Note: the PDK is modified. The flow below ran on IHP SG13G2 with a modified .lib file, in which the cells' delays, pin capacitances and power were randomly rescaled. The results are therefore not those of the original IHP SG13G2. The other PDK files (.lef, .gds, wire RC) are unchanged.

===== src/rtl/uart_packet_mux.sv =====
// uart_packet_mux: frames channel changes and RX echoes as UART packets.
// Optional checksum trailer byte: define UART_PACKET_MUX_CHECKSUM_EN.
module uart_packet_mux #(
    parameter int         NCH      = 2,
    parameter int         CH_W     = 18,
    parameter int         RX_DEPTH = 16,
    parameter logic [7:0] ECHO_CMD = 8'h04,
    parameter int         ECHO_MAX = 4,
    parameter logic [7:0] SYNC     = 8'hFF
) (
    input  logic                        CLOCK_50,
    input  logic                        RESET,
    input  logic [NCH*CH_W-1:0]         CH_IN,
    output logic [7:0]                  TX_DATA,
    output logic                        TX_START,
    input  logic                        TX_BUSY,
    input  logic [7:0]                  RX_DATA,
    input  logic                        RX_RECV,
    output logic                        BUSY,
    output logic [$clog2(RX_DEPTH):0]   RX_LEVEL,
    output logic                        OVERRUN
);

    localparam int LEN_CH = (CH_W + 7) / 8;
    localparam int SHW    = LEN_CH * 8;
    localparam int AW     = $clog2(RX_DEPTH);
    localparam int LW     = AW + 1;
    localparam int CW     = (NCH > 1) ? $clog2(NCH) : 1;

    localparam logic [LW-1:0] DEPTH_L = LW'(RX_DEPTH);
    localparam logic [LW-1:0] EMAX_L  = LW'(ECHO_MAX);
    localparam logic [7:0]    LEN_L   = 8'(LEN_CH);

`ifdef UART_PACKET_MUX_CHECKSUM_EN
    typedef enum logic [2:0] {
        ST_IDLE, ST_SYNC, ST_CMD, ST_LEN,
        ST_DATA, ST_SUM, ST_ACK, ST_DRAIN
    } state_t;
    localparam state_t ST_END = ST_SUM;
`else
    typedef enum logic [2:0] {
        ST_IDLE, ST_SYNC, ST_CMD, ST_LEN,
        ST_DATA, ST_ACK, ST_DRAIN
    } state_t;
    localparam state_t ST_END = ST_IDLE;
`endif

    state_t            state_q, nxt_q;
    logic [7:0]        tx_data_q;
    logic              tx_start_q;
    logic              busy_q;
    logic              overrun_q;
    logic [AW-1:0]     wr_q, rd_q;
    logic [LW-1:0]     lvl_q, lvl_d;
    logic [CH_W-1:0]   last_q [NCH];
    logic [CW-1:0]     ptr_q;
    logic [SHW-1:0]    shift_q;
    logic              echo_q;
    logic [7:0]        cmd_q, len_q, cnt_q;
    logic [7:0]        mem_q [RX_DEPTH];
`ifdef UART_PACKET_MUX_CHECKSUM_EN
    logic [7:0]        sum_q;
`endif

    logic [NCH-1:0]    pend;
    logic              hit;
    logic [CW-1:0]     sel;
    logic [CH_W-1:0]   sel_val;
    int                idx;
    logic              full, push, pop;
    logic [LW-1:0]     elen;
    logic [7:0]        byte_d;

    always_comb begin
        pend = '0;
        for (int i = 0; i < NCH; i++)
            pend[i] = CH_IN[i*CH_W +: CH_W] != last_q[i];
    end

    // Round-robin scan starting at ptr_q, the slot after the last one served.
    always_comb begin
        hit = 1'b0;
        sel = '0;
        idx = 0;
        for (int k = 0; k < NCH; k++) begin
            idx = (int'(ptr_q) + k) % NCH;
            if (!hit && pend[CW'(idx)]) begin
                hit = 1'b1;
                sel = CW'(idx);
            end
        end
    end

    always_comb begin
        sel_val = '0;
        for (int i = 0; i < NCH; i++)
            if (CW'(i) == sel)
                sel_val = CH_IN[i*CH_W +: CH_W];
    end

    assign full   = lvl_q == DEPTH_L;
    assign push   = RX_RECV && !full;
    assign pop    = (state_q == ST_DATA) && echo_q && !TX_BUSY;
    assign elen   = (lvl_q < EMAX_L) ? lvl_q : EMAX_L;
    assign byte_d = echo_q ? mem_q[rd_q] : shift_q[7:0];

    always_comb begin
        lvl_d = lvl_q;
        if (push && !pop)
            lvl_d = lvl_q + 1'b1;
        else if (pop && !push)
            lvl_d = lvl_q - 1'b1;
    end

    always_ff @(posedge CLOCK_50) begin
        if (push)
            mem_q[wr_q] <= RX_DATA;
    end

    always_ff @(posedge CLOCK_50 or posedge RESET) begin
        if (RESET) begin
            wr_q      <= '0;
            rd_q      <= '0;
            lvl_q     <= '0;
            overrun_q <= 1'b0;
        end else begin
            lvl_q <= lvl_d;
            if (push)
                wr_q <= wr_q + 1'b1;
            if (pop)
                rd_q <= rd_q + 1'b1;
            if (RX_RECV && full)
                overrun_q <= 1'b1;
        end
    end

    always_ff @(posedge CLOCK_50 or posedge RESET) begin
        if (RESET) begin
            state_q    <= ST_IDLE;
            nxt_q      <= ST_IDLE;
            tx_data_q  <= '0;
            tx_start_q <= 1'b0;
            busy_q     <= 1'b0;
            ptr_q      <= '0;
            shift_q    <= '0;
            echo_q     <= 1'b0;
            cmd_q      <= '0;
            len_q      <= '0;
            cnt_q      <= '0;
            for (int i = 0; i < NCH; i++)
                last_q[i] <= '0;
`ifdef UART_PACKET_MUX_CHECKSUM_EN
            sum_q      <= '0;
`endif
        end else begin
            tx_start_q <= 1'b0;
            unique case (state_q)
                ST_IDLE: begin
                    if (lvl_q != '0) begin
                        echo_q  <= 1'b1;
                        cmd_q   <= ECHO_CMD;
                        len_q   <= 8'(elen);
                        cnt_q   <= 8'(elen);
                        busy_q  <= 1'b1;
                        state_q <= ST_SYNC;
`ifdef UART_PACKET_MUX_CHECKSUM_EN
                        sum_q   <= ECHO_CMD + 8'(elen);
`endif
                    end else if (hit) begin
                        echo_q      <= 1'b0;
                        cmd_q       <= 8'(sel);
                        len_q       <= LEN_L;
                        cnt_q       <= LEN_L;
                        shift_q     <= SHW'(sel_val);
                        last_q[sel] <= sel_val;
                        ptr_q       <= CW'((int'(sel) + 1) % NCH);
                        busy_q      <= 1'b1;
                        state_q     <= ST_SYNC;
`ifdef UART_PACKET_MUX_CHECKSUM_EN
                        sum_q       <= 8'(sel) + LEN_L;
`endif
                    end
                end
                ST_SYNC: begin
                    if (!TX_BUSY) begin
                        tx_data_q  <= SYNC;
                        tx_start_q <= 1'b1;
                        nxt_q      <= ST_CMD;
                        state_q    <= ST_ACK;
                    end
                end
                ST_CMD: begin
                    if (!TX_BUSY) begin
                        tx_data_q  <= cmd_q;
                        tx_start_q <= 1'b1;
                        nxt_q      <= ST_LEN;
                        state_q    <= ST_ACK;
                    end
                end
                ST_LEN: begin
                    if (!TX_BUSY) begin
                        tx_data_q  <= len_q;
                        tx_start_q <= 1'b1;
                        nxt_q      <= ST_DATA;
                        state_q    <= ST_ACK;
                    end
                end
                ST_DATA: begin
                    if (!TX_BUSY) begin
                        tx_data_q  <= byte_d;
                        tx_start_q <= 1'b1;
                        shift_q    <= shift_q >> 8;
                        cnt_q      <= cnt_q - 1'b1;
                        nxt_q      <= (cnt_q == 8'd1) ? ST_END : ST_DATA;
                        state_q    <= ST_ACK;
`ifdef UART_PACKET_MUX_CHECKSUM_EN
                        sum_q      <= sum_q + byte_d;
`endif
                    end
                end
`ifdef UART_PACKET_MUX_CHECKSUM_EN
                ST_SUM: begin
                    if (!TX_BUSY) begin
                        tx_data_q  <= sum_q;
                        tx_start_q <= 1'b1;
                        nxt_q      <= ST_IDLE;
                        state_q    <= ST_ACK;
                    end
                end
`endif
                ST_ACK: begin
                    if (TX_BUSY)
                        state_q <= ST_DRAIN;
                end
                ST_DRAIN: begin
                    if (!TX_BUSY) begin
                        if (nxt_q == ST_IDLE)
                            busy_q <= 1'b0;
                        state_q <= nxt_q;
                    end
                end
                default: state_q <= ST_IDLE;
            endcase
        end
    end

    assign TX_DATA  = tx_data_q;
    assign TX_START = tx_start_q;
    assign BUSY     = busy_q;
    assign RX_LEVEL = lvl_q;
    assign OVERRUN  = overrun_q;

endmodule


===== config.mk =====
export PLATFORM = ihp-sg13g2
export DESIGN_NAME = uart_packet_mux
export DESIGN_NICKNAME = d
export VERILOG_FILES = /design/src/rtl/uart_packet_mux.sv
export SDC_FILE = /design/constraint.sdc
export NUM_CORES = 1
export LEC_CHECK = 0
export ABC_AREA = 1
export BUFFER_PORTS_ARGS = -buffer_cell sg13g2_buf_2
export CORE_MARGIN = 20
export CORE_UTILIZATION = 46
export DETAILED_ROUTE_END_ITERATION = 6
export LIB_FILES = /design/modified/sg13g2_stdcell_typ_1p20V_25C.lib
export SETUP_SLACK_MARGIN = 0.02
export SLEW_MARGIN = 20
export SYNTH_ARGS = -nofsm -noshare
export SYNTH_HDL_FRONTEND = slang
export SYNTH_SLANG_ARGS = --single-unit

===== constraint.sdc =====
create_clock -name CLOCK_50 -period 4.9 [get_ports CLOCK_50]
set_input_delay 0.49 -clock CLOCK_50 [delete_from_list [all_inputs] [get_ports CLOCK_50]]
set_output_delay 0.49 -clock CLOCK_50 [all_outputs]
set_load 0.01 [all_outputs]

===== ihp-sg13g2_excerpts/config.mk =====
# Some lines of ihp-sg13g2/config.mk
# A value set with ?= is a default, which the design's own settings replace.
export DONT_USE_CELLS += \
sg13g2_lgcp_1 \
sg13g2_sighold \
sg13g2_slgcp_1 \
sg13g2_dfrbp_2
export CORE_MARGIN ?= 17.5
export PLACE_DENSITY ?= 0.65
export MIN_ROUTING_LAYER    ?= Metal2
export MAX_ROUTING_LAYER    ?= Metal5

===== ihp-sg13g2_excerpts/tech.lef =====
# Some lines of ihp-sg13g2/lef/sg13g2_tech.lef
LAYER Metal1
  TYPE ROUTING ;
  DIRECTION HORIZONTAL ;
  PITCH 0.42 ;
  WIDTH 0.16 ;
END Metal1
LAYER Metal2
  TYPE ROUTING ;
  DIRECTION VERTICAL ;
  PITCH 0.48 ;
  WIDTH 0.20 ;
END Metal2
LAYER Metal3
  TYPE ROUTING ;
  DIRECTION HORIZONTAL ;
  PITCH 0.42 ;
  WIDTH 0.20 ;
END Metal3
LAYER Metal4
  TYPE ROUTING ;
  DIRECTION VERTICAL ;
  PITCH 0.48 ;
  WIDTH 0.20 ;
END Metal4
LAYER Metal5
  TYPE ROUTING ;
  DIRECTION HORIZONTAL ;
  PITCH 0.42 ;
  WIDTH 0.20 ;
END Metal5
# Some lines of ihp-sg13g2/lef/sg13g2_stdcell.lef
SITE CoreSite
  CLASS CORE ;
  SIZE 0.48 BY 3.78 ;
END CoreSite

===== ihp-sg13g2_excerpts/setRC.tcl =====
# Some lines of ihp-sg13g2/setRC.tcl
# kohm/um and pF/um, for estimates until the routed wires are extracted.
set_layer_rc -layer Metal2 -resistance 2.53519E-03 -capacitance 1.69121E-04
set_layer_rc -layer Metal3 -resistance 1.54329E-03 -capacitance 1.82832E-04
set_layer_rc -layer Metal4 -resistance 6.31424E-04 -capacitance 1.66454E-04
set_layer_rc -layer Metal5 -resistance 6.84051E-04 -capacitance 8.57431E-05
set_wire_rc -signal -resistance 2.07259E-03 -capacitance 1.73072E-04
set_wire_rc -clock -resistance 2.48603E-03 -capacitance 1.44812E-04

===== ihp-sg13g2_excerpts/modified/cells.lib =====
/* modified .lib: these are not the original PDK's values */
/* Excerpt of the modified library that the flow read. It holds, for a selection of cell families,
   the type with the most instances after synthesis (run 1). Some cells of the worst setup path
   after layout (run 1) are included. Some of that path's arcs have their delay table, with only the
   index points near the path's slews and loads. The other tables are samples, cut to their first
   index points. Everything else is left out. */
/* /design/modified/sg13g2_stdcell_typ_1p20V_25C.lib (modified) */
library (sg13g2_stdcell_typ_1p20V_25C) {
  delay_model : table_lookup;
  capacitive_load_unit (1,pf);
  leakage_power_unit : "1pW";
  time_unit : "1ns";
  voltage_unit : "1V";
  nom_voltage : 1.2;
  power_lut_template (POWER_7x7ds1) {
    variable_1 : input_transition_time;
    variable_2 : total_output_net_capacitance;
  }
  lu_table_template (TIMING_DELAY_7x7ds1) {
    variable_1 : input_net_transition;
    variable_2 : total_output_net_capacitance;
  }
  power_lut_template (passive_POWER_7x1ds1) {
    variable_1 : input_transition_time;
  }
  cell (sg13g2_a21oi_1) {
    area : 9.072;
    cell_leakage_power : 89.2921;
    pin (Y) {
      direction : "output";
      function : "!((A1*A2)+B1)";
      timing () {
        related_pin : "A1";
        timing_sense : negative_unate;
        timing_type : combinational;
        cell_fall (TIMING_DELAY_7x7ds1) {
          index_1 ("0.0966, 0.174");
          index_2 ("0.001, 0.0234");
          values ( \
            "0.0809865, 0.208019", \
            "0.102502, 0.251618" \
          );
        }
      }
      internal_power () {
        related_pin : "B1";
        rise_power (POWER_7x7ds1) {
          index_1 ("0.0186, 0.0966, 0.174");
          index_2 ("0.001, 0.0234, 0.039");
          values ( \
            "0.00222683, 0.00267113, 0.00263014", \
            "0.0021678, 0.00242401, 0.0024717", \
            "0.00232072, 0.002348, 0.00240708" \
          );
        }
      }
    }
    pin (A1) {
      direction : "input";
      capacitance : 0.00244128;
      rise_capacitance : 0.0024186;
      fall_capacitance : 0.00246396;
    }
    pin (A2) {
      direction : "input";
      capacitance : 0.00247009;
      rise_capacitance : 0.00250761;
      fall_capacitance : 0.00243256;
    }
    pin (B1) {
      direction : "input";
      capacitance : 0.00233141;
      rise_capacitance : 0.00238853;
      fall_capacitance : 0.00227431;
    }
  }
  cell (sg13g2_buf_1) {
    area : 7.2576;
    cell_leakage_power : 123.555;
    pin (X) {
      direction : "output";
      function : "A";
      timing () {
        related_pin : "A";
        timing_sense : positive_unate;
        timing_type : combinational;
        cell_rise (TIMING_DELAY_7x7ds1) {
          index_1 ("0.0186, 0.0966, 0.174");
          index_2 ("0.001, 0.0234, 0.039");
          values ( \
            "0.0601381, 0.139531, 0.192258", \
            "0.100399, 0.180566, 0.233379", \
            "0.125583, 0.206643, 0.259355" \
          );
        }
      }
    }
    pin (A) {
      direction : "input";
      capacitance : 0.00199178;
      rise_capacitance : 0.0020176;
      fall_capacitance : 0.00196596;
    }
  }
  cell (sg13g2_dfrbpq_1) {
    area : 48.9888;
    cell_leakage_power : 398.202;
    pin (Q) {
      direction : "output";
      function : "IQ";
      timing () {
        related_pin : "CLK";
        timing_sense : non_unate;
        timing_type : rising_edge;
        cell_rise (TIMING_DELAY_7x7ds1) {
          index_1 ("0.0186, 0.0966");
          index_2 ("0.0234, 0.039, 0.0648");
          values ( \
            "0.245927, 0.294008, 0.373784", \
            "0.288269, 0.336479, 0.415857" \
          );
        }
      }
    }
    pin (CLK) {
      direction : "input";
      capacitance : 0.00240962;
      rise_capacitance : 0.00258333;
      fall_capacitance : 0.00220696;
      internal_power () {
        rise_power (passive_POWER_7x1ds1) {
          index_1 ("0.0186, 0.0966");
          values ( \
            "0.00784323, 0.00756895" \
          );
        }
      }
    }
    pin (D) {
      direction : "input";
      capacitance : 0.00123507;
      rise_capacitance : 0.00122629;
      fall_capacitance : 0.00124386;
    }
    pin (RESET_B) {
      direction : "input";
      capacitance : 0.00442539;
      rise_capacitance : 0.00443403;
      fall_capacitance : 0.00441819;
    }
    ff (IQ,IQN) {
      clear : "RESET_B'";
      clocked_on : "CLK";
      next_state : "D";
    }
  }
  cell (sg13g2_inv_1) {
    area : 5.4432;
    cell_leakage_power : 61.7431;
    pin (Y) {
      direction : "output";
      function : "!(A)";
      timing () {
        related_pin : "A";
        timing_sense : negative_unate;
        timing_type : combinational;
        cell_fall (TIMING_DELAY_7x7ds1) {
          index_1 ("0.0186, 0.0966, 0.174, 0.3294");
          index_2 ("0.0234, 0.039, 0.0648");
          values ( \
            "0.0800845, 0.118335, 0.181514", \
            "0.130813, 0.172585, 0.237163", \
            "0.168603, 0.217751, 0.288442", \
            "0.225152, 0.288553, 0.374347" \
          );
        }
      }
    }
    pin (A) {
      direction : "input";
      capacitance : 0.00223661;
      rise_capacitance : 0.00227698;
      fall_capacitance : 0.00219625;
    }
  }
  cell (sg13g2_nand2_1) {
    area : 7.2576;
    cell_leakage_power : 72.3086;
    pin (Y) {
      direction : "output";
      function : "!(A*B)";
    }
    pin (A) {
      direction : "input";
      capacitance : 0.00216445;
      rise_capacitance : 0.00219573;
      fall_capacitance : 0.00213317;
    }
    pin (B) {
      direction : "input";
      capacitance : 0.00223359;
      rise_capacitance : 0.00232202;
      fall_capacitance : 0.00214515;
    }
  }
  cell (sg13g2_nand3_1) {
    area : 9.072;
    pin (Y) {
      direction : "output";
      function : "!(A*B*C)";
      timing () {
        related_pin : "A";
        timing_sense : negative_unate;
        timing_type : combinational;
        cell_fall (TIMING_DELAY_7x7ds1) {
          index_1 ("0.0966, 0.174, 0.3294");
          index_2 ("0.001, 0.0234");
          values ( \
            "0.090941, 0.284376", \
            "0.112179, 0.330551", \
            "0.141671, 0.407681" \
          );
        }
      }
    }
    pin (A) {
      direction : "input";
      capacitance : 0.00215983;
      rise_capacitance : 0.0021868;
      fall_capacitance : 0.00213285;
    }
    pin (B) {
      direction : "input";
      capacitance : 0.00225712;
      rise_capacitance : 0.00233618;
      fall_capacitance : 0.00217805;
    }
    pin (C) {
      direction : "input";
      capacitance : 0.00223438;
      rise_capacitance : 0.00232519;
      fall_capacitance : 0.00214357;
    }
  }
  cell (sg13g2_nor2_1) {
    area : 7.2576;
    cell_leakage_power : 103.654;
    pin (Y) {
      direction : "output";
      function : "!(A+B)";
      internal_power () {
        related_pin : "B";
        rise_power (POWER_7x7ds1) {
          index_1 ("0.0186, 0.0966, 0.174");
          index_2 ("0.001, 0.0234, 0.039");
          values ( \
            "0.00180351, 0.00214083, 0.00214286", \
            "0.00173615, 0.00193633, 0.001965", \
            "0.00186057, 0.00191847, 0.00193384" \
          );
        }
      }
    }
    pin (A) {
      direction : "input";
      capacitance : 0.00249336;
      rise_capacitance : 0.00246999;
      fall_capacitance : 0.00251673;
    }
    pin (B) {
      direction : "input";
      capacitance : 0.00239363;
      rise_capacitance : 0.00245407;
      fall_capacitance : 0.00233318;
    }
  }
  cell (sg13g2_nor2b_1) {
    area : 9.072;
    pin (Y) {
      direction : "output";
      function : "!(A+!B_N)";
      timing () {
        related_pin : "A";
        timing_sense : negative_unate;
        timing_type : combinational;
        cell_rise (TIMING_DELAY_7x7ds1) {
          index_1 ("0.0186, 0.0966, 0.174, 0.3294");
          index_2 ("0.001, 0.0234");
          values ( \
            "0.0381478, 0.181535", \
            "0.0629144, 0.219629", \
            "0.0762656, 0.255746", \
            "0.0944759, 0.318589" \
          );
        }
      }
    }
    pin (A) {
      direction : "input";
      capacitance : 0.00239725;
      rise_capacitance : 0.00245785;
      fall_capacitance : 0.00233666;
    }
    pin (B_N) {
      direction : "input";
      capacitance : 0.00185806;
      rise_capacitance : 0.00188283;
      fall_capacitance : 0.00183331;
    }
  }
  cell (sg13g2_o21ai_1) {
    area : 9.072;
    cell_leakage_power : 100.046;
    pin (Y) {
      direction : "output";
      function : "!((A1+A2)*B1)";
      timing () {
        related_pin : "A1";
        timing_sense : negative_unate;
        timing_type : combinational;
        cell_rise (TIMING_DELAY_7x7ds1) {
          index_1 ("0.0966, 0.174");
          index_2 ("0.001, 0.0234");
          values ( \
            "0.12872, 0.345643", \
            "0.153743, 0.383083" \
          );
        }
      }
    }
    pin (A1) {
      direction : "input";
      capacitance : 0.00229265;
      rise_capacitance : 0.00235564;
      fall_capacitance : 0.00222967;
    }
    pin (A2) {
      direction : "input";
      capacitance : 0.00227161;
      rise_capacitance : 0.00239873;
      fall_capacitance : 0.00214449;
    }
    pin (B1) {
      direction : "input";
      capacitance : 0.00218255;
      rise_capacitance : 0.00224374;
      fall_capacitance : 0.00212136;
    }
  }
  cell (sg13g2_or2_1) {
    area : 9.072;
    cell_leakage_power : 105.703;
    pin (X) {
      direction : "output";
      function : "(A+B)";
      timing () {
        related_pin : "A";
        timing_sense : positive_unate;
        timing_type : combinational;
        cell_rise (TIMING_DELAY_7x7ds1) {
          index_1 ("0.0186, 0.0966");
          index_2 ("0.001, 0.0234");
          values ( \
            "0.0653854, 0.141916", \
            "0.108495, 0.185632" \
          );
        }
      }
    }
    pin (A) {
      direction : "input";
      capacitance : 0.00239469;
      rise_capacitance : 0.00238552;
      fall_capacitance : 0.00240384;
    }
    pin (B) {
      direction : "input";
      capacitance : 0.00222821;
      rise_capacitance : 0.00227849;
      fall_capacitance : 0.00217791;
    }
  }
  cell (sg13g2_tiehi) {
    area : 7.2576;
    cell_leakage_power : 77.2279;
    pin (L_HI) {
      direction : "output";
      function : "1";
    }
  }
  cell (sg13g2_xor2_1) {
    area : 14.5152;
    cell_leakage_power : 136.765;
    pin (X) {
      direction : "output";
      function : "(A^B)";
      timing () {
        related_pin : "A";
        timing_sense : non_unate;
        timing_type : combinational;
        cell_rise (TIMING_DELAY_7x7ds1) {
          index_1 ("0.0186, 0.0966, 0.174");
          index_2 ("0.001, 0.0234, 0.039");
          values ( \
            "0.0452192, 0.146814, 0.216395", \
            "0.0672515, 0.172301, 0.242109", \
            "0.0807345, 0.193755, 0.264148" \
          );
        }
      }
    }
    pin (A) {
      direction : "input";
      capacitance : 0.00545801;
      rise_capacitance : 0.00552297;
      fall_capacitance : 0.00539304;
    }
    pin (B) {
      direction : "input";
      capacitance : 0.00487883;
      rise_capacitance : 0.00495593;
      fall_capacitance : 0.00480173;
    }
  }
}

(results with the modified .lib)
---- The excerpt's cells in the synthesized netlist (run 1) ----
instances and area
  library cell                   number  total area (um2)
  nor2_1                         289     2097.4
  a21oi_1                        210     1905.1
  dfrbpq_1                       208     10189.7
  inv_1                          101     549.8
  nand2_1                        94      682.2
  o21ai_1                        48      435.5
  nor2b_1                        46      417.3
  nand3_1                        43      390.1
  buf_1                          32      232.2
  xor2_1                         16      232.2
  or2_1                          8       72.6
  tiehi                          1       7.3
  types not in the excerpt (19)  178     1933.9
  all cells                      1274    19145.3

---- Slew, load and delay along the final worst setup path (run 1) ----
With extracted wires. A load is pins plus wire; the timer also models wire resistance, so a delay can differ from the table's value at that load.
start of the path
  kind .................................... register to register
  launch clock arrival .................... 0.3624 ns
arcs
  library cell  timing arc  edges         input wire delay (ns)  input slew (ns)  output load (pF)  arc delay (ns)
  dfrbpq_1      CLK -> Q    rise -> rise  0.0000                 0.0312           0.0250            0.2575
  buf_1         A -> X      rise -> rise  0.0007                 0.1194           0.0328            0.2196
  inv_1         A -> Y      rise -> fall  0.0007                 0.1688           0.0376            0.2100
  buf_1         A -> X      fall -> fall  0.0003                 0.1618           0.0314            0.2150
  buf_1         A -> X      fall -> fall  0.0006                 0.1256           0.0206            0.1729
  buf_1         A -> X      fall -> fall  0.0004                 0.0889           0.0333            0.1944
  o21ai_1       A1 -> Y     fall -> rise  0.0002                 0.1316           0.0034            0.1643
  nand3_1       A -> Y      rise -> fall  0.0000                 0.1070           0.0028            0.1091
  nor2b_1       B_N -> Y    fall -> fall  0.0000                 0.0814           0.0070            0.1085
  a21oi_1       A1 -> Y     fall -> rise  0.0001                 0.0517           0.0130            0.1532
  a21oi_1       A1 -> Y     rise -> fall  0.0004                 0.1720           0.0079            0.1475
  nor2b_1       A -> Y      fall -> rise  0.0001                 0.1026           0.0056            0.0963
  nor2_1        B -> Y      rise -> fall  0.0001                 0.0824           0.0019            0.0457
end of the path
  data arrival time ....................... 2.4600 ns
  required time ........................... 5.1373 ns
  slack ................................... 2.6773 ns

(results with the modified .lib)
==> results of run 1 <==
[critical path, cell delays in order (launching register included)]
cell and delay [ps]:
dfrbpq_1 260, buf_1 220, inv_1 210, buf_1 220, buf_1 170, buf_1 190, o21ai_1 160, nand3_1 110
nor2b_1 110, a21oi_1 150, a21oi_1 150, nor2b_1 100, nor2_1 50
[layer usage]
layer,routed length [µm],vias to the layer above,GRT usage,part of all wire
Metal3,16400,68,0.135,0.46
Metal2,18800,3924,0.194,0.53
Metal5,0,-,0,0
Metal1,-,4687,-,-
Metal4,431,0,0,0.012
[final cells by class]
class | instances | area share
clock buffer | 33 | 0.0627
inverter | 109 | 0.0278
multi-input combinational | 882 | 0.345
sequential | 208 | 0.460
tie | 128 | 0.0420
timing repair buffer | 173 | 0.0619
[synth_stat cells]
cell	n	area, µm²
o21ai_1	48	435
nand3_1	43	390
tiehi	1	7.26
nor2_1	289	2100
nor2b_2	1	12.7
a21o_1	4	50.8
nor2_2	23	250
nand2b_1	3	27.2
nand4_1	1	10.9
xnor2_1	12	174
buf_4	9	131
a22oi_1	7	75.9
a21oi_2	6	87.1
a221oi_1	4	58.1
nor4_1	13	142
nand3b_1	3	38.1
a21oi_1	210	1910
dfrbpq_1	208	10200
nor3_2	2	32.7
inv_4	2	21.8
nor3_1	46	417
or2_1	8	72.6
nand2_2	3	32.7
nand2_1	94	682
buf_2	31	281
xor2_1	16	232
inv_2	6	43.5
buf_8	2	47.2
buf_1	32	232
inv_1	101	550
nor2b_1	46	417
[flip-flops by register name, indices dropped and copies added (netlist names), 4 cells and up]
signal and count:
last_q 18, mem_q 128, shift_q 18, TX_DATA 8, RX_LEVEL 5, wr_q 4
cnt_q 8, rd_q 4
[power by group]
part / internal (mW) / switching, mW
Sequential: 2.40 / 0.275
Combinational: 0.575 / 0.935
Clock: 0.691 / 0.447
[cells by family after synthesis]
family / after synthesis / share of synthesized area
other cells: 1 / 0.000379
simple gates: 575 / 0.241
compound gates: 279 / 0.136
xor+xnor: 28 / 0.0212
buf+inv: 183 / 0.0682
flops: 208 / 0.532
[stage by stage]
step / power [mW] / cell area (µm²) / hold slack, ps / utilization / instances
detailed placement: 4.20 / 20700 / 295 / 0.509 / 1500
global route: 5.73 / 22100 / 326 / 0.543 / 1533
floorplan: 3.67 / 20100 / 298 / - / 1401
CTS: 5.35 / 22100 / 307 / 0.543 / 1533
finish: 5.33 / 22100 / 305 / 0.543 / 1533
global placement: 4.15 / 20700 / 295 / 0.509 / 1500
[final timing paths]
| path | endpoint | slack [ps] | depth (start not counted) |
|---|---|---|---|
| max in group asynchronous | shift_q[4] | 3430 | 5 |
| min reg2reg | RX_LEVEL[4] | 310 | 1 |
| max reg2reg | TX_DATA[0] | 2680 | 12 |
| min | RX_LEVEL[4] | 310 | 1 |
| max | TX_DATA[0] | 2680 | 12 |
| min in group asynchronous | cnt_q[7] | 500 | 2 |
[layout by cell type, fill, tap and decap left out, drive strengths merged]
cell type,synthesis,layout
xnor2,12,12
nor2,312,312
tiehi,1,128
xor2,16,16
a21oi,216,216
nor3,48,48
inv,109,109
or2,8,8
a22oi,7,7
a21o,4,4
dfrbpq,208,208
buf,74,206
nand3b,3,3
nand2,97,97
nand3,43,43
nand2b,3,3
o21ai,48,48
nor4,13,13
nand4,1,1
nor2b,47,47
a221oi,4,4
==> impl_metrics.yaml, run 1 <==
layout:
  drive_above_1_share: 0.0907
  nets: 1581
  fillers: 2320
  diodes: 0
  multi_input_area_mm2: 0.00764
  areaGrowthSynthToFinish_pct: 15.6
  seq_area_mm2: 0.0102
clock_network:
  postCtsHoldBufs: 0
  insertion_delay_ps: 360
  cts_tree: "done"
  postCtsSetupBuffers: 0
  root_buffer: "buf_8"
  cts_resized: 0
  cts.sinks: 208
  cts-htree-levels: 2
  cts_buffers: 31
  clk_pin_slew_worst_paths_ps: 30
  clockBufferDepth: 3
grt:
  grt_pass1_wl_um: 57500
  grt_max_degree: 9
  overflow: 0
  grtUsageTotal: 0.0808
  grt_pass1_vias: 9091
  antenna_found_initial: 0
setup_path:
  worstSetupPathType: "reg2reg"
  critPathRequiredTime_ps: 5140
  startpoint: "rd_q[0]"
  crit_path_end_kind: "flip-flop"
  worstSetupStartpointType: "flip-flop"
  cp_max_fo: 8
  rr_startpoint: "rd_q[0]"
  arrival_ps: 2460
die:
  io_pins: 64
  dieArea_mm2: 0.0595
  start_util: 0.470
  chipHeight_um: 244
  tap_cells: 0
  rows: 53
  die_w_um: 244
  core_mm2: 0.0408
sta:
  finClkSkew_ps: 4.80
  fmax_mhz: 450
  min_period_over_period: 0.454
  tns_ps: 0
  rsz0062_at_grt: "no"
  slew_headroom: 0.791
  report.final.slew_viol_count: 0
  max_slew.worst_pin.slew_ps: 525
  fin_ws_ps: 2680
  fanout_violations: 0
  setup_viol: 0
  period_needed_ps: 2220
  finalHoldViolations: 0
routing:
  drc: 0
  drt.antenna.violating_nets: 0
  totalWireLength_um: 35600
  vias: 8679
  viasPerCell: 5.66
  first_pass_iters: 4
  drt_iter0_drc: 352
  avgRoutedWirePerCell_um: 23.2
power_and_ir_drop:
  vdd_drop_max_mv: 4.13
  powerDensity_mw_per_mm2: 241
  p_leak_nw: 1590
min_path:
  min_from: "RX_LEVEL[4]"
  hold_class: "reg2reg"
place:
  dp_hpwl_um: 27800
  gp_congestion: 0.481
  port_buffers: 63
  pre_cts_slack_ps: 2550
logic_synthesis:
  synth_cell_types: 31
  syn_area_mm2: 0.0191
  ys_ff_latch: 208
  yosysWarnings: 1
  synth.avg_cell_area_um2: 15.0
  syn_inst: 1274
  ys_seq_area_frac: 0.532
run:
  maxCapViolations: 0
status:
  outcome: "finished, final reports clean"
Power figures use the tool's default switching activity.
==> inputs of run 2 (changes only) <==
--- a/config.mk
+++ b/config.mk
@@ -5,12 +5,13 @@
 export SDC_FILE = /design/constraint.sdc
 export NUM_CORES = 1
 export LEC_CHECK = 0
-export ABC_AREA = 1
+export ABC_AREA = 0
 export BUFFER_PORTS_ARGS = -buffer_cell sg13g2_buf_2
 export CORE_MARGIN = 20
 export CORE_UTILIZATION = 46
 export DETAILED_ROUTE_END_ITERATION = 6
 export LIB_FILES = /design/modified/sg13g2_stdcell_typ_1p20V_25C.lib
+export PLACE_DENSITY = 0.68
 export SETUP_SLACK_MARGIN = 0.02
 export SLEW_MARGIN = 20
 export SYNTH_ARGS = -nofsm -noshare
==> constraint.sdc (replaced) <==
create_clock -name CLOCK_50 -period 1.8 [get_ports CLOCK_50]
set_input_delay 0.18 -clock CLOCK_50 [delete_from_list [all_inputs] [get_ports CLOCK_50]]
set_output_delay 0.18 -clock CLOCK_50 [all_outputs]
set_load 0.01 [all_outputs]
(results with the modified .lib)
==> impl_metrics.yaml, run 2 <==
layout:
  drive_above_1_share: 0.124
  top_register: "mem_q"
  final_cell_mix: "208 x dfrbpq_1, 154 x mux2_1, 128 x tiehi"
  largest_reg_flops: 128
  reg.largest.list: "mem_q: 128 flops, last_q: 18 flops, shift_q: 18 flops"
  diodes: 0
  areaGrowthSynthToFinish_pct: 16.9
  nets: 1201
  final_cell_area_mm2: 0.0223
  post-route-util: 0.547
  final_common_cell: "dfrbpq_1"
sta:
  setup_viol: 0
  slew_headroom: 0.867
  rsz0062_at_grt: "no"
  finalHoldViolations: 0
  fanout_violations: 0
  tns_ps: 0
  fin_ws_ps: 141
  fmax_mhz: 603
  period_needed_ps: 1660
  finClkSkew_ps: 7.23
  min_period_over_period: 0.922
  max_slew.worst_pin.slew_ps: 335
  report.final.slew_viol_count: 0
grt:
  grt_max_degree: 9
  overflow: 0
  grt_pass1_wl_um: 53800
  grt_pass1_vias: 7636
  grtUsageTotal: 0.0782
  antenna_found_initial: 0
power_and_ir_drop:
  p_clk_frac: 0.215
  power.switching_mw: 3.91
  vdd_drop_max_mv: 23.9
  switching_share: 0.271
  power.share.combinational: 0.288
  power.share.sequential: 0.497
  p_int_mw: 10.5
  powerDensity_mw_per_mm2: 647
  p_leak_nw: 1620
clock_network:
  clockBufferDepth: 3
  clk_pin_slew_worst_paths_ps: 30
  root_buffer: "buf_8"
  cts.sinks: 208
  insertion_delay_ps: 370
  cts_tree: "done"
  cts_buffers: 31
  cts-htree-levels: 2
routing:
  avgRoutedWirePerCell_um: 30.3
  totalWireLength_um: 34900
  first_pass_iters: 4
  drc: 0
  drt.antenna.violating_nets: 0
  drt_iter0_drc: 292
  viasPerCell: 6.20
  vias: 7151
min_path:
  hold_class: "in2reg"
  holdPathEnd: "last_q[34]"
  min_from: "CH_IN[16]"
  hold-path-cell-count: 3
setup_path:
  slowest_delay_ps: 310
  path_cells: "buf_8 > buf_1 > mux4_1 > a22oi_1 > a21oi_2 > o21ai_1 > a22oi_1"
  cp_max_fo: 7
  reg2reg_setup_slack_ps: 140
  crit_path_end_kind: "flip-flop"
  cp_top_family: "compound AO/OA/AOI/OAI gates"
  cpMaxStageDelayCell: "o21ai_1"
  arrival_ps: 1860
  path_common_cell: "a22oi_1"
  critPathRequiredTime_ps: 2000
  r2r_cells: 7
  path_buf_inv: 2
  rr_startpoint: "rd_q[1]"
  worstSetupStartpointType: "flip-flop"
  worstSetupPathType: "reg2reg"
  reg2reg_to: "TX_DATA[4]"
logic_synthesis:
  ys_top_cells_by_area: "dfrbpq_1 53%, mux2_1 15%, mux4_1 6.8%"
  synth.most_common_cell: "dfrbpq_1"
  synth_cell_types: 35
  ys_seq_area_frac: 0.534
  synth.avg_cell_area_um2: 21.4
  yosys.area.top_type: "dfrbpq_1"
  yosysWarnings: 1
  synth_common_cells: "208 x dfrbpq_1, 154 x mux2_1, 60 x o21ai_1"
  syn_area_mm2: 0.0191
  synth_flop_cell: "dfrbpq_1"
  syn_inst: 892
  synth_top_area_frac: 0.534
  ys_ff_latch: 208
die:
  chipHeight_um: 244
  io_pins: 64
  dieArea_mm2: 0.0594
  rows: 53
  core_mm2: 0.0408
  tap_cells: 0
  start_util: 0.468
  die_w_um: 244
place:
  pre_cts_slack_ps: -27.8
  dp_hpwl_um: 26300
  dpl-instance-area_mm2: 0.0208
  port_buffers: 63
  gp_congestion: 0.466
run:
  maxCapViolations: 0
status:
  outcome: "finished, final reports clean"
run 2: changes by cell type after synthesis, sizes merged, moves of 40 or more:
| cell | before | now |
|---|---|---|
| mux2 | 0 | 154 |
| inv | 109 | 28 |
| nor2 | 312 | 54 |
| nor3 | 48 | 8 |
| a21oi | 216 | 20 |
| nand2 | 97 | 22 |
run 2: per-stage QoR:
| step | hold WS, ps | cells | total power [mW] |
|---|---|---|---|
| global placement | 311 | 1116 | 11.2 |
| global route | 39.3 | 1153 | 15.2 |
| finish | 66.6 | 1153 | 14.4 |
| CTS | 43.0 | 1149 | 14.4 |
| floorplan | 289 | 1019 | 9.94 |
| detailed placement | 318 | 1116 | 11.3 |
run 2: power groups by stage:
| stage | Sequential (mW) | Combinational, mW | Clock (mW) |
|---|---|---|---|
| finish | 7.17 | 4.16 | 3.11 |
| global route | 7.33 | 4.59 | 3.28 |
| CTS | 7.17 | 4.15 | 3.12 |
| detailed placement | 7.20 | 4.10 | 0 |
| global placement | 7.17 | 4.04 | 0 |
| floorplan | 6.85 | 3.08 | 0 |
run 2: worst min-delay path: stages:
cell and delay [ps]:
buf_2 80, nand3b_1 70, o21ai_1 60
run 2: cell type report:
type | instances | area, µm²
inverter | 28 | 154
clock buffer | 33 | 1390
timing repair buffer | 192 | 1770
multi-input combinational | 564 | 7890
tie | 128 | 929
fill | 2117 | 18500
sequential | 208 | 10200
run 2: logic make-up (layout without fill, tap and decap cells):
group           count (synthesis)  after routing  synth area share
compound gates                112            112            0.0570
xor+xnor                       37             37            0.0281
buf+inv                       119            253            0.0542
flops                         208            208             0.534
mux                           188            188             0.214
other cells                     1            128          0.000380
simple gates                  227            227             0.113
run 2: timing repair:
item                       4_1_cts  5_1_grt
pin swaps                        0        4
hold buffers                     0        0
setup buffers                    0        4
cloned                           0        0
resized for setup                1       15
setup endpoints to repair        1       65
run 2: layer usage:
metal / track usage / wire length [µm] / vias to the layer above
Metal1: - / - / 3746
Metal2: 0.195 / 18900 / 3312
Metal3: 0.125 / 15600 / 93
Metal4: 0 / 389 / 0
Metal5: 0 / 0 / -
run 2: worst max path at each step:
| stage | start | to | depth (start not counted) |
|---|---|---|---|
| 3_5_place_dp | state_q[1] | TX_DATA[1] | 6 |
| 2_1_floorplan | RX_LEVEL[0] | last_q[19] | 10 |
| 5_1_grt | last_q[25] | shift_q[11] | 9 |
| 3_3_place_gp | state_q[1] | TX_DATA[1] | 6 |
| 4_1_cts | last_q[23] | shift_q[2] | 8 |
| 6_report | rd_q[1] | TX_DATA[4] | 7 |
==> inputs of run 3 (changes only) <==
--- a/config.mk
+++ b/config.mk
@@ -6,12 +6,11 @@
 export NUM_CORES = 1
 export LEC_CHECK = 0
 export ABC_AREA = 0
-export BUFFER_PORTS_ARGS = -buffer_cell sg13g2_buf_2
 export CORE_MARGIN = 20
 export CORE_UTILIZATION = 46
 export DETAILED_ROUTE_END_ITERATION = 6
+export DONT_BUFFER_PORTS = 1
 export LIB_FILES = /design/modified/sg13g2_stdcell_typ_1p20V_25C.lib
-export PLACE_DENSITY = 0.68
 export SETUP_SLACK_MARGIN = 0.02
 export SLEW_MARGIN = 20
 export SYNTH_ARGS = -nofsm -noshare
==> constraint.sdc (replaced) <==
create_clock -name CLOCK_50 -period 2 [get_ports CLOCK_50]
set_input_delay 0.2 -clock CLOCK_50 [delete_from_list [all_inputs] [get_ports CLOCK_50]]
set_output_delay 0.2 -clock CLOCK_50 [all_outputs]
set_load 0.01 [all_outputs]
(results with the modified .lib)
==> impl_metrics.yaml, run 3 (same netlist as run 2, synthesis figures left out) <==
layout:
  reg.largest.list: "mem_q: 128 flops, last_q: 18 flops, shift_q: 18 flops"
  final_common_cell: "dfrbpq_1"
  fin_cells: 1124
  fillers: 2138
  areaGrowthSynthToFinish_pct: 16.6
  largest_reg_flops: 128
  final_cell_mix: "208 x dfrbpq_1, 154 x mux2_1, 128 x tiehi"
  top_register: "mem_q"
  nets: 1172
  diodes: 0
  drive_above_1_share: 0.0614
place:
  gp_congestion: 0.463
  dp_hpwl_um: 25800
  port_buffers: 0
  placed_cells: 1032
sta:
  rsz0062_at_grt: "no"
  setup_viol: 0
  slew_headroom: 0.841
  max_slew.worst_pin.slew_ps: 398
  fmax_mhz: 562
  fanout_violations: 0
  finalHoldViolations: 0
  report.final.slew_viol_count: 0
  tns_ps: 0
  period_needed_ps: 1780
  min_period_over_period: 0.889
  finClkSkew_ps: 9.86
die:
  io_pins: 64
  chipHeight_um: 244
  die_w_um: 244
  dieArea_mm2: 0.0594
  tap_cells: 0
  core_mm2: 0.0408
  start_util: 0.468
  rows: 53
grt:
  grt_pass1_vias: 7323
  antenna_found_initial: 0
  grt_max_degree: 17
  overflow: 0
  grt_pass1_wl_um: 53800
  grtUsageTotal: 0.0792
setup_path:
  rr_startpoint: "rd_q[0]"
  slowest_delay_ps: 340
  reg2reg_setup_slack_ps: 220
  r2r_cells: 6
  cp_max_fo: 6
  cpMaxStageDelayCell: "dfrbpq_1"
  worstSetupStartpointType: "flip-flop"
  worstSetupPathType: "reg2reg"
  crit_path_end_kind: "flip-flop"
  arrival_ps: 1980
  critPathRequiredTime_ps: 2210
  path_cells: "buf_2 > mux4_1 > a22oi_1 > a21oi_1 > o21ai_1 > a22oi_1"
  reg2reg_to: "TX_DATA[4]"
  path_common_cell: "a22oi_1"
clock_network:
  root_buffer: "buf_8"
  cts-htree-levels: 2
  cts_tree: "done"
  cts_buffers: 31
  insertion_delay_ps: 370
  cts.sinks: 208
  clk_pin_slew_worst_paths_ps: 30
  clockBufferDepth: 3
min_path:
  hold_class: "in2reg"
  min_from: "CH_IN[32]"
  hold-path-cell-count: 2
  holdPathEnd: "shift_q[14]"
routing:
  drt_iter0_drc: 326
  viasPerCell: 6.29
  first_pass_iters: 4
  drt.antenna.violating_nets: 0
  vias: 7065
  wl_metal4_um: 1110
  wl_metal2_um: 19000
  drc: 0
  totalWireLength_um: 36100
  dr_wl_metal3_um: 16000
  maxUsedRoutingLayer: "Metal4"
  avgRoutedWirePerCell_um: 32.1
status:
  outcome: "finished, final reports clean"
power_and_ir_drop:
  vdd_drop_max_mv: 8.75
  powerDensity_mw_per_mm2: 577
  p_leak_nw: 1610
run:
  maxCapViolations: 0
[run 3: where the power goes]
group | internal (mW) | switching [mW]
sequential | 5.76 | 0.771
clock | 1.69 | 1.08
combinational | 1.94 | 1.60
[run 3: how the worst max path moves through the flow]
stage	from	end	slack, ps	depth (start not counted)
finish	rd_q[0]	TX_DATA[4]	220	6
global route	state_q[1]	shift_q[3]	60	7
CTS	RX_LEVEL[0]	mem_q[3][7]	130	7
detailed placement	RX_LEVEL[0]	mem_q[6][7]	20	5
global placement	RX_LEVEL[0]	mem_q[6][7]	20	5
floorplan	RESET	BUSY	200	1
[run 3: repair_timing]
item                                    in CTS  in global routing
setup buffers                                3                  0
endpoints found under the setup margin       3                  8
endpoints found under the hold margin      134                  2
resized for setup                            0                  2
hold buffers                                39                  2
pin swaps                                    1                  0
[run 3: critical path, delay by kind of cell (launching register included)]
family                 cells  cell delay [ps]
multiplexers               1              340
buffers and inverters      1              300
flip-flops                 1              340
AO/OA/AOI/OAI              4              660
[run 3: layout make-up]
type / instances / area (µm²) / share of cell area
clock buffers: 33 / 1390 / 0.0623
inverters: 28 / 152 / 0.00684
multi-input cells: 564 / 7870 / 0.353
flip-flops and latches: 208 / 10200 / 0.458
tie cells: 128 / 929 / 0.0417
repair buffers: 163 / 1740 / 0.0780
[run 3: layer usage]
layer / up-vias / global-route usage
Metal5: - / 0
Metal4: 0 / 0
Metal3: 136 / 0.124
Metal2: 3235 / 0.201
Metal1: 3694 / -
[run 3: stage by stage]
stage               total power, mW  instance area, µm²  hold slack [ps]   util  worst slack [ps]
floorplan                      8.95               20000              289      -               199
global placement               9.95               20100              309  0.492              20.9
detailed placement             10.0               20100              312  0.492              20.8
CTS                            12.9               22100             1.20  0.542               134
global route                   13.5               22300             4.20  0.546              57.1
finish                         12.8               22300             23.8  0.546               222
